### src/rtl/serial_add_ctrl_pkg.sv
// serial_add_ctrl_pkg: shared width default, FSM state encoding and counter sizing for the serial adder.
package serial_add_ctrl_pkg;
    localparam int D_N_DEF = 32;

    typedef enum logic [1:0] {
        IDLE = 2'd0,
        LOAD = 2'd1,
        ADD  = 2'd2,
        SEND = 2'd3
    } state_t;

    function automatic int cnt_w(input int n);
        return $clog2(n + 1);
    endfunction

    localparam int CNT_W = cnt_w(D_N_DEF);
endpackage

### src/rtl/serial_add_ctrl_adder_core.sv
// adder_core: combinational D_N-bit adder with carry-out.
module adder_core
    import serial_add_ctrl_pkg::*;
#(
    parameter int D_N = D_N_DEF
) (
    input  logic [D_N-1:0] a,
    input  logic [D_N-1:0] b,
    output logic [D_N-1:0] s,
    output logic           co
);
    assign {co, s} = {1'b0, a} + {1'b0, b};
endmodule

### src/rtl/serial_add_ctrl.sv
// serial_add_ctrl: loads two LSB-first serial operands, adds them, returns the sum serially and in parallel.
// Define SERIAL_ADD_CARRY_OUT_EN to append the carry-out as an extra final serial bit.
module serial_add_ctrl
    import serial_add_ctrl_pkg::*;
#(
    parameter int D_N = D_N_DEF
) (
    input  logic           w_clk,
    input  logic           w_rst,
    input  logic           w_start,
    input  logic           w_a,
    input  logic           w_b,
    output logic           w_busy,
    output logic           w_dout,
    output logic           w_dvalid,
    output logic           w_done,
    output logic [D_N-1:0] w_sum
);
    localparam int CW = cnt_w(D_N);
`ifdef SERIAL_ADD_CARRY_OUT_EN
    localparam int SEND_LAST = D_N;
`else
    localparam int SEND_LAST = D_N - 1;
`endif

    state_t         state, state_nx;
    logic [CW-1:0]  cnt;
    logic [D_N-1:0] r_a, r_b, r_res, s;
    logic           co, fill, load_last, send_last;

    assign load_last = cnt == CW'(D_N - 1);
    assign send_last = cnt == CW'(SEND_LAST);

    adder_core #(.D_N(D_N)) u_adder_core (
        .a (r_a),
        .b (r_b),
        .s (s),
        .co(co)
    );

`ifdef SERIAL_ADD_CARRY_OUT_EN
    logic r_c;
    always_ff @(posedge w_clk) begin
        r_c <= w_rst ? 1'b0 : state == ADD ? co : state == SEND ? 1'b0 : r_c;
    end
    assign fill = r_c;
`else
    logic co_unused;
    assign co_unused = co;
    assign fill = 1'b0;
`endif

    always_ff @(posedge w_clk) begin
        state <= w_rst ? IDLE : state_nx;
    end

    always_comb begin
        state_nx = state;
        w_busy   = 1'b0;
        w_dvalid = 1'b0;
        w_dout   = 1'b0;
        state_nx = state == IDLE ? (w_start ? LOAD : IDLE) :
                   state == LOAD ? (load_last ? ADD : LOAD) :
                   state == ADD  ? SEND :
                   (send_last ? IDLE : SEND);
        w_busy   = state != IDLE;
        w_dvalid = state == SEND;
        w_dout   = w_dvalid & r_res[0];
    end

    // Datapath; the carry bit (when enabled) is shifted in behind the sum so it leaves last.
    always_ff @(posedge w_clk) begin
        if (w_rst) begin
            cnt    <= '0;
            r_a    <= '0;
            r_b    <= '0;
            r_res  <= '0;
            w_sum  <= '0;
            w_done <= 1'b0;
        end else begin
            w_done <= state == SEND && send_last;
            case (state)
                IDLE: if (w_start) begin
                    cnt <= '0;
                    r_a <= '0;
                    r_b <= '0;
                end
                LOAD: begin
                    r_a <= {w_a, r_a[D_N-1:1]};
                    r_b <= {w_b, r_b[D_N-1:1]};
                    cnt <= load_last ? '0 : cnt + 1'b1;
                end
                ADD: begin
                    r_res <= s;
                    w_sum <= s;
                    cnt   <= '0;
                end
                SEND: begin
                    r_res <= {fill, r_res[D_N-1:1]};
                    cnt   <= cnt + 1'b1;
                end
            endcase
        end
    end
endmodule

### config.mk
export PLATFORM = asap7
export DESIGN_NAME = serial_add_ctrl
export DESIGN_NICKNAME = d
export VERILOG_FILES = /design/src/rtl/serial_add_ctrl_pkg.sv /design/src/rtl/serial_add_ctrl_adder_core.sv /design/src/rtl/serial_add_ctrl.sv
export SDC_FILE = /design/constraint.sdc
export NUM_CORES = 1
export LEC_CHECK = 0
export BUFFER_PORTS_ARGS = -buffer_cell BUFx4_ASAP7_75t_R
export CAP_MARGIN = 40
export CORE_MARGIN = 2.5
export CORE_UTILIZATION = 35
export CORNER = BC
export CTS_BUF_LIST = BUFx2_ASAP7_75t_R BUFx4_ASAP7_75t_R BUFx8_ASAP7_75t_R
export CTS_CLUSTER_DIAMETER = 25
export DETAILED_ROUTE_END_ITERATION = 10
export GPL_TIMING_DRIVEN = 0
export PLACE_DENSITY = 0.58
export SLEW_MARGIN = 10
export SYNTH_ARGS = -nofsm -noshare
export SYNTH_HDL_FRONTEND = slang
export SYNTH_SLANG_ARGS = --single-unit
### constraint.sdc
# times in ps, capacitances in fF
create_clock -name w_clk -period 530 [get_ports w_clk]
set_input_delay 79.5 -clock w_clk [delete_from_list [all_inputs] [get_ports w_clk]]
set_output_delay 79.5 -clock w_clk [all_outputs]
set_load 0.5 [all_outputs]
Yosys cells after proc, flatten, opt, wreduce, memory -nomap -nowiden
Index checks and enable logic that the tools add are counted.
{"block": "classes", "add_sub_neg": 2, "eq_ne": 5, "n_mux": 13, "bitwise_logic": 1, "reduce_logical": 6}
{"cell": "32-bit case mux with 2 select lines", "count": 3}
{"cell": "32-bit adder", "count": 1}
{"cell": "32-bit two-way mux", "count": 1}
{"cell": "6-bit case mux with 4 select lines", "count": 1}
{"cell": "6-bit two-way mux", "count": 2}
{"cell": "2-bit two-way mux", "count": 5}
{"cell": "6-bit by 1-bit adder with 6-bit output (second input constant)", "count": 1}
{"cell": "6-bit by 5-bit equality test with 1-bit output (second input constant)", "count": 1}
{"cell": "2-bit nonzero test", "count": 3}
{"cell": "2-bit equality test (second input constant)", "count": 2}
{"cell": "2-bit by 1-bit equality test with 1-bit output (second input constant)", "count": 1}
{"cell": "2-bit zero test", "count": 1}
{"cell": "2-bit != test (second input constant)", "count": 1}
{"cell": "2-bit AND reduction", "count": 1}
{"cell": "1-bit AND", "count": 1}
{"cell": "1-bit logical AND", "count": 1}
{"cell": "1-bit two-way mux", "count": 1}
{"block": "totals", "reg_bits": 137, "in_bits": 5, "output_inout_bits": 36, "elab_cells": 34}

Longest topological paths before layout
Gate-level depths: netlist (run 1).
{"block": "logic_depth", "ltp_word": 5, "depth_mapped": 10, "depth_no_buf": 10}

Cells and area by module
From an unflattened synthesis (run 1), not the netlist that was laid out.
{"block": "unflattened", "cells_unflattened": 977, "hier_area_um2": 123.449}
{"mod": "serial_add_ctrl", "n_inst": 1, "cells_per_inst": 678, "area_per_inst_um2": 88.355, "seq_area_each_um2": 39.949}
{"mod": "adder_core", "n_inst": 1, "cells_per_inst": 299, "area_per_inst_um2": 35.094, "seq_area_each_um2": 0.000}

Least setup slack after synthesis (run 1)
OpenSTA, ideal clock, no wires.
{"block": "synth_path", "path_type": "reg-to-reg", "start": "register r_b[1]", "end": "register w_sum[26]", "setup_ps": 12.7, "arrival_time_ps": 248.2, "t_required_ps": 517.3, "setup_slack_ps": 269.1, "stages_incl_launch_ff": 11, "n_path_buf": 0, "synth_period_minus_slack_ps": 260.9, "path_cell_list": "DFFHQNx1 INVx1 FAx1 MAJx2 OA211x2 NOR2x1 AO221x1 AO21x1 AO221x1 XNOR2x2 OAI22x1"}
{"block": "synth_via", "elab_chain_len": 1}
{"element": "start: declaration", "line": "serial_add_ctrl.sv:28", "text": "logic [D_N-1:0] r_a, r_b, r_res, s;"}
{"element": "start signal: assignment", "line": "serial_add_ctrl.sv:90", "text": "r_b <= {w_b, r_b[D_N-1:1]};"}
{"element": "32-bit adder", "line": "serial_add_ctrl_adder_core.sv:12", "text": "assign {co, s} = {1'b0, a} + {1'b0, b};"}
{"element": "end signal: assignment", "line": "serial_add_ctrl.sv:95", "text": "w_sum <= s;"}
{"element": "end: declaration", "line": "serial_add_ctrl.sv:17", "text": "output logic [D_N-1:0] w_sum"}
No other way between the ends.
A chain may end at the register's enable or synchronous reset.

Final worst setup path (run 1)
Ends and elaborated chain as after synthesis.

==> results.md, run 1 <==
* Outcome: finished, final reports clean
* CTS Hold Buffers Added at 0
* Global-route wire length before repair at 3840 µm
* Number of iterations in the first detailed-routing pass at 3
* Maximum Capacitance Violations at 0
* Placed Cells incl. Taps at 1068
* R2R Setup Slk at 240 ps
* Number of global-route vias before repair at 7189
* Clk root buf: BUFx4
* Post-Syn Area per Cell at 0.135 µm²
* Cell area after layout at 133 µm²
* Starting Density at 35.5%
* Count of cells along the worst register-to-register path at 10
* # Post-CTS Setup Buffers at 0
* Capture point of the worst reg-to-reg path: w_sum[26]
* Worst EP arrival at 336 ps
* Width of the die at 23.6 µm
* Maximum count of clock buffers along a single path at 2
* M3 Routed Length at 1210 µm
* Startpoint of the worst register-to-register path: r_b[1]
* Worst setup margin at 240 ps
* Filler Cell Count at 1646
* # DRC at 0
* Total global-route track usage at 5.36%
* Clock-pin transition on the worst setup and hold timing paths at 14 ps
* Antenna Nets Post-Route at 0
* WL per Instance at 2.24 µm
* Kind of end point of the critical path: flip-flop
* Dominant register cell in the synthesized netlist: DFFHQNx1
* Number of rows in the core area at 68
* Largest net degree at the start of global routing at 17
* Pre-CTS setup slack at 246 ps
* Placed wire-length estimate at 1910 µm
* Post-synthesis net count at 898
* Worst Hold Launch: cnt[5]
* Std-Cell Core Area at 340 µm²
* Worst setup path category: flip-flop to flip-flop
* Footprint of the flip-flops and latches at 39.9 µm²
* Top achievable clock speed at 3450 MHz
* Actual slew at the worst max-slew pin at 53.5 ps
* Share of the yosys chip area belonging to registers at 33.1%
* Clk sink count at 137
* Count of distinct cell types in the synthesized netlist at 41
* Critical path startpoint category: flip-flop
* Quantity of gates resized following cts at 0
* Worst rel slew slack at 83.3%
* Ant. Diodes at 0
* Share of cells above drive strength 1 at 49.5%
* Number of violations reported at the end of detailed-routing iteration 0 at 123
* Overflow left after global routing at 0
* Via total after detailed routing at 7829
* # port buffers at 40
* Area of the multi-input gates at 70.7 µm²
* Hold Fails Final Rpt at 0
* Number of slew-limit violations in the final report at 0
* Cell area after technology mapping at 121 µm²
* Placement-stage cell area at 129 µm²
* Setup TNS at 0 ps
* Aggregate routed wire length at 2460 µm
* Data required time at the worst endpoint at 575 ps
* Type of the most critical hold path: flip-flop to flip-flop
* Crit path time final at 290 ps
* Worst Hold Path EP: cnt[5]
* Yosys warns at 1
* Placer congestion estimate at 0.545
* Vertical die dimension at 23.6 µm
* Leakage component of the power at 91.9 nW
* Insertion delay to the later sink of the worst-skew pair at 60 ps
* Number of endpoints failing setup at the final stage at 0
* Die ar. at 556 µm²
* Number of buffers added by the clock tree synthesis step at 17
* H-Tree Depth at 4
* Fraction of the cycle the final worst path needs at 54.7%
* Clock skew after layout at 4.07 ps
* Largest fanout of any net on the critical path at 5
* Power Dens Cells at 5710 nW/µm²
* Routed length on M2 at 1100 µm
* Number of standard cells in the layout, taps in and fillers out at 1099
* Post-DR vias/cell at 7.12
* Number of top-level pins at 41
* Number of cells produced by synthesis at 892
* Setup repair after global routing missed its margin: no
* Maximum ir drop on the vdd rail at 1.97 mV
* Seq cells post-synth at 137
* Worst hold stages at 1
* Wire length on M4 at 110 µm
* Area delta synth->final at 10.4%
* Async S/R FF share, synth at 0%
* Number of nets in the layout at 957
* CTS tree: done
## logic make-up (layout without fill, tap and decap cells)
family / count (synthesis) / count (layout) / share of synthesized area [%]
xor gates and xnor gates: 69 / 69 / 9.27
AOI/OAI and AO/OA: 254 / 254 / 28.1
buffers and inverters: 159 / 230 / 8.40
adders and majority gates: 24 / 24 / 2.67
and+or+nand+nor: 249 / 249 / 18.5
DFF: 137 / 137 / 33.1
## synthesized netlist by cell type (2+ instances only)
| master | number | area (µm²) |
|---|---|---|
| INVx1 | 66 | 2.89 |
| DFFHQNx1 | 137 | 39.9 |
| OA22x2 | 20 | 2.92 |
| XOR2x2 | 34 | 5.45 |
| MAJx2 | 23 | 3.02 |
| AND2x2 | 102 | 8.92 |
| OR2x2 | 27 | 2.36 |
| AO32x1 | 2 | 0.233 |
| AOI21x1 | 10 | 1.17 |
| AND4x1 | 9 | 0.919 |
| OR4x1 | 5 | 0.510 |
| BUFx2 | 70 | 5.10 |
| BUFx6f | 2 | 0.292 |
| OA222x2 | 8 | 1.40 |
| NOR2x1 | 28 | 2.45 |
| XOR2x1 | 2 | 0.350 |
| NAND3x1 | 4 | 0.642 |
| OA211x2 | 23 | 2.68 |
| OA221x2 | 2 | 0.467 |
| XNOR2x2 | 26 | 4.17 |
| BUFx3 | 20 | 1.75 |
| AOI211x1 | 9 | 1.57 |
| OAI21x1 | 13 | 1.52 |
| AO211x2 | 7 | 1.63 |
| OA21x2 | 37 | 3.78 |
| AO21x1 | 24 | 2.10 |
| OR3x1 | 15 | 1.31 |
| XNOR2x1 | 7 | 1.22 |
| AO22x1 | 2 | 0.262 |
| AND3x1 | 12 | 1.05 |
| AO221x1 | 7 | 1.02 |
| OAI22x1 | 86 | 12.5 |
| NAND2x1 | 45 | 3.94 |
## cell type report
type,count,share of cell area (%)
buffer,93,5.44
clock buffer,18,2.23
clock inverter,13,1.19
inverter,66,2.16
multi-input combinational,596,53.0
sequential,137,29.9
tap,136,2.97
timing repair buffer,40,3.06
## routing by layer
metal	share of wire, %	GRT usage, %	vias up
M1	-	-	3172
M6	0	0	0
M2	45	12.5	4391
M7	0	0	-
M3	49	10.8	234
M4	4.5	1.05	32
M5	1.8	1.45	0
## worst max-delay path: stages, from the launching register on
cell and delay, ps:
DFFHQNx1 50, INVx1 18, FAx1 23, MAJx2 26, OA211x2 25, NOR2x1 14, AO221x1 31, AO21x1 21
AO221x1 24, XNOR2x2 30, OAI22x1 11
## placed cells by master, fill, tap and decap left out, types with 20 or more instances in the layout
master	instances
OA211x2	23
OA21x2	37
BUFx2	71
AO21x1	24
OR2x2	27
AND2x2	102
MAJx2	23
BUFx3	20
OA22x2	20
OAI22x1	86
NAND2x1	45
XOR2x2	34
DFFHQNx1	137
INVx1	66
NOR2x1	28
BUFx4	41
XNOR2x2	26
## how the worst max path moves through the flow
stage          slack, ps   endpoint  cells after the start   start
6_report             240  w_sum[26]                     10  r_b[1]
5_1_grt              233  w_sum[26]                     10  r_b[1]
4_1_cts              239  w_sum[26]                     10  r_b[1]
3_5_place_dp         246  w_sum[26]                     10  r_b[1]
3_3_place_gp         247  w_sum[26]                     10  r_b[1]
2_1_floorplan        269  w_sum[26]                     10  r_b[1]
## state kept, by name, summed over array words and instances, names as in the netlist
register	count
cnt	6
w_done	1
w_sum	32
r_res	32
r_a	32
state	2
r_b	32
## power breakdown
part	internal (W)	total [W]	switching, W	leakage (nW)
registers	0.000391	0.000392	0.00000111	22.6
logic	0.00000960	0.0000372	0.0000275	65.8
clock network	0.000160	0.000333	0.000173	3.44
## stage by stage
step | hold WS (ps) | util [%] | total power [W]
floorplan | 34.1 | - | 0.000435
global placement | 35.1 | 37.9 | 0.000442
detailed placement | 35.3 | 37.9 | 0.000442
CTS | 35.5 | 39.2 | 0.000768
global route | 36.8 | 39.2 | 0.000781
finish | 35.3 | 39.2 | 0.000762
(Power assumes the default switching activity.)
==> run 2: changes to the inputs <==
--- a/config.mk
+++ b/config.mk
@@ -5,6 +5,7 @@
 export SDC_FILE = /design/constraint.sdc
 export NUM_CORES = 1
 export LEC_CHECK = 0
+export ABC_AREA = 1
 export BUFFER_PORTS_ARGS = -buffer_cell BUFx4_ASAP7_75t_R
 export CAP_MARGIN = 40
 export CORE_MARGIN = 2.5
@@ -14,7 +15,7 @@
 export CTS_CLUSTER_DIAMETER = 25
 export DETAILED_ROUTE_END_ITERATION = 10
 export GPL_TIMING_DRIVEN = 0
-export PLACE_DENSITY = 0.58
+export PLACE_DENSITY = 0.59
 export SLEW_MARGIN = 10
 export SYNTH_ARGS = -nofsm -noshare
 export SYNTH_HDL_FRONTEND = slang
==> constraint.sdc (replaced) <==
# times in ps, capacitances in fF
create_clock -name w_clk -period 260 [get_ports w_clk]
set_input_delay 39 -clock w_clk [delete_from_list [all_inputs] [get_ports w_clk]]
set_output_delay 39 -clock w_clk [all_outputs]
set_load 0.5 [all_outputs]
==> run 2 against run 1 <==
- first-iteration DRC count increased by 43%
- routed wire length is 11% higher
- hold slack worse by 29 ps
- count of clock-buffer cells in the layout increased by 1
- via count up 17%
- sequential share of layout area down 2.4 points
- fmax increased by 17%
- global-route usage increased by 0.31 points
- register-to-register slack lost 230 ps
- synthesized area grew 9.4%
- final area grew 8.7%
- clock skew decreased by 0.40 ps
- largest power group unchanged
- highest routed layer unchanged
==> results.md, run 2 <==
* Outcome: finished, final reports clean
* Kind of end point of the critical path: flip-flop
* Number of violations reported at the end of detailed-routing iteration 0 at 176
* CTS tree: done
* Hold Fails Final Rpt at 0
* Number of endpoints failing setup at the final stage at 0
* Post-DR vias/cell at 6.84
* Placed Cells incl. Taps at 1301
* Total global-route track usage at 5.67%
* Starting Density at 35.6%
* Share of cells above drive strength 1 at 23.4%
* Vertical die dimension at 24.4 µm
* Footprint of the flip-flops and latches at 39.9 µm²
* Placed wire-length estimate at 2310 µm
* Number of buffers added by the clock tree synthesis step at 17
* Number of standard cells in the layout, taps in and fillers out at 1337
* Data required time at the worst endpoint at 307 ps
* Clk sink count at 137
* Dominant register cell in the synthesized netlist: DFFHQNx1
* Filler Cell Count at 1884
* Power Dens Cells at 10500 nW/µm²
* Setup TNS at 0 ps
* Ant. Diodes at 0
* Internal power at 0.00115 W
* Type of the most critical hold path: primary input to flip-flop
* Most common cell after layout, fill and taps aside: INVx1
* Aggregate routed wire length at 2750 µm
* Actual slew at the worst max-slew pin at 76.6 ps
* Placer congestion estimate at 0.587
* Maximum Capacitance Violations at 0
* Worst setup path category: flip-flop to flip-flop
* Maximum ir drop on the vdd rail at 3.75 mV
* Std-Cell Core Area at 372 µm²
* Top achievable clock speed at 4050 MHz
* Critical path startpoint category: flip-flop
* Overflow left after global routing at 0
* Number of nets in the layout at 1189
* Fraction of the cycle the final worst path needs at 95.0%
* # port buffers at 40
* Area delta synth->final at 9.75%
* Largest net degree at the start of global routing at 17
* Via total after detailed routing at 9148
* Number of iterations in the first detailed-routing pass at 4
* Post-synthesis net count at 1125
* Count of distinct cell types in the synthesized netlist at 28
* Die ar. at 597 µm²
* Antenna Nets Post-Route at 0
* # DRC at 0
* Yosys warns at 1
* Clk root buf: BUFx4
* Cell with the most instances after synthesis: INVx1
* Cell area after technology mapping at 132 µm²
* Number of top-level pins at 41
* Clock-pin transition on the worst setup and hold timing paths at 13 ps
* Setup repair after global routing missed its margin: no
* Switching Fraction at 24.4%
* Number of cells produced by synthesis at 1119
* Clock power share at 43.2%
* Width of the die at 24.4 µm
* Largest fanout of any net on the critical path at 4
* Portion of synthesized cell area occupied by the leading cell type at 30.2%
* Most area-hungry cell type in the Yosys netlist: DFFHQNx1
* Worst EP arrival at 294 ps
* Number of global-route vias before repair at 8350
* Finished Core Util at 39.0%
* Top cells by area in the synthesized netlist: DFFHQNx1, AOI21x1, OAI21x1, INVx1, NAND2x1
* Number of slew-limit violations in the final report at 0
* Commonest non-fill, non-tap cells in the layout: INVx1, DFFHQNx1, AOI21x1
* Leakage component of the power at 91.2 nW
* Clock skew after layout at 3.67 ps
* Logic gate share of total power at 4.3%
* NetSw at 0.000371 W
* Share of the yosys chip area belonging to registers at 30.2%
* Async S/R FF share, synth at 0%
* Insertion delay to the later sink of the worst-skew pair at 60 ps
* H-Tree Depth at 4
* Post-Syn Area per Cell at 0.118 µm²
* Share of total power in sequential cells at 52.5%
* Global-route wire length before repair at 4310 µm
* Worst rel slew slack at 76.0%
* Crit path time final at 247 ps
* Seq cells post-synth at 137
* Number of rows in the core area at 71
* Area of the multi-input gates at 79.5 µm²
* WL per Instance at 2.05 µm
* List of most frequent post-synthesis cells: INVx1, DFFHQNx1, AOI21x1
* Maximum count of clock buffers along a single path at 2
[run 2: cell types whose count changed in the layout (fill, tap and decap cells not counted), moves of 51 or more]
cell / change
NOR2x1: +63
NAND2x1: +51
AOI21x1: +116
INVx1: +135
AO32x1: +64
OAI21x1: +79
OAI22x1: -85
[run 2: timing repair]
| item | CTS | global route |
|---|---|---|
| hold buffers | 1 | 0 |
| gates cloned | 0 | 0 |
| pin swaps | 1 | 2 |
| setup buffers | 3 | 2 |
| endpoints found under the hold margin | 1 | 0 |
| gates resized for setup | 1 | 2 |
| endpoints found under the setup margin | 2 | 10 |
[run 2: critical path: stages (launching register included)]
cell      delay, ps
DFFHQNx1         48
NOR2x1           17
FAx1             28
INVx1            11
NAND2x1          15
NOR2x1           10
OAI21x1          19
NOR2x1           23
OAI21x1          18
NAND2x1          10
AOI21x1          10
NAND2x1          12
AOI21x1          10
[run 2: area by class of cell]
cell class,instances,area share (%)
buffer,50,2.55
clock buffer,19,2.17
clock inverter,12,0.643
inverter,205,6.22
multi-input combinational,726,54.8
sequential,137,27.5
tap,142,2.85
timing repair buffer,46,3.21
[run 2: worst paths after layout]
check / from / to / slack, ps / cells after the start
setup reg to reg: r_a[0] / w_sum[30] / 13 / 12
setup / recovery: r_a[0] / w_sum[30] / 13 / 12
hold / removal: w_start / state[0] / 6 / 2
hold reg to reg: cnt[5] / cnt[5] / 46 / 2
[run 2: logic make-up (layout without fill, tap and decap cells)]
| logic type | count (synthesis) | in the layout | share of synthesized area [%] |
|---|---|---|---|
| buf+inv | 256 | 332 | 9.66 |
| compound gates | 381 | 381 | 33.2 |
| fa+ha+maj | 4 | 4 | 0.452 |
| simple gates | 285 | 285 | 19.7 |
| flops | 137 | 137 | 30.2 |
| xor+xnor | 56 | 56 | 6.79 |
[run 2: stage by stage]
stage	power, W	hold slack (ps)	setup slack [ps]	area (µm²)
floorplan	0.000876	36.8	26.2	132
global placement	0.000890	44.7	3.67	140
detailed placement	0.000890	45.1	2.30	140
CTS	0.00153	2.46	0.743	145
global route	0.00156	1.25	0.723	145
finish	0.00152	5.87	13.0	145
[run 2: power by group through the flow]
stage / Sequential [W] / Combinational (W) / Clock, W
global placement: 0.000825 / 0.0000652 / 0
global route: 0.000798 / 0.0000689 / 0.000693
CTS: 0.000799 / 0.0000660 / 0.000669
finish: 0.000799 / 0.0000656 / 0.000658
floorplan: 0.000824 / 0.0000518 / 0
detailed placement: 0.000825 / 0.0000652 / 0
[run 2: layer usage]
layer | routed length, µm | global-route usage (%) | up-vias
M6 | 0 | 0 | 0
M3 | 1350 | 11.5 | 235
M5 | 52 | 1.29 | 0
M1 | - | - | 3807
M4 | 113 | 1.32 | 48
M2 | 1230 | 13.2 | 5058
M7 | 0 | 0 | -
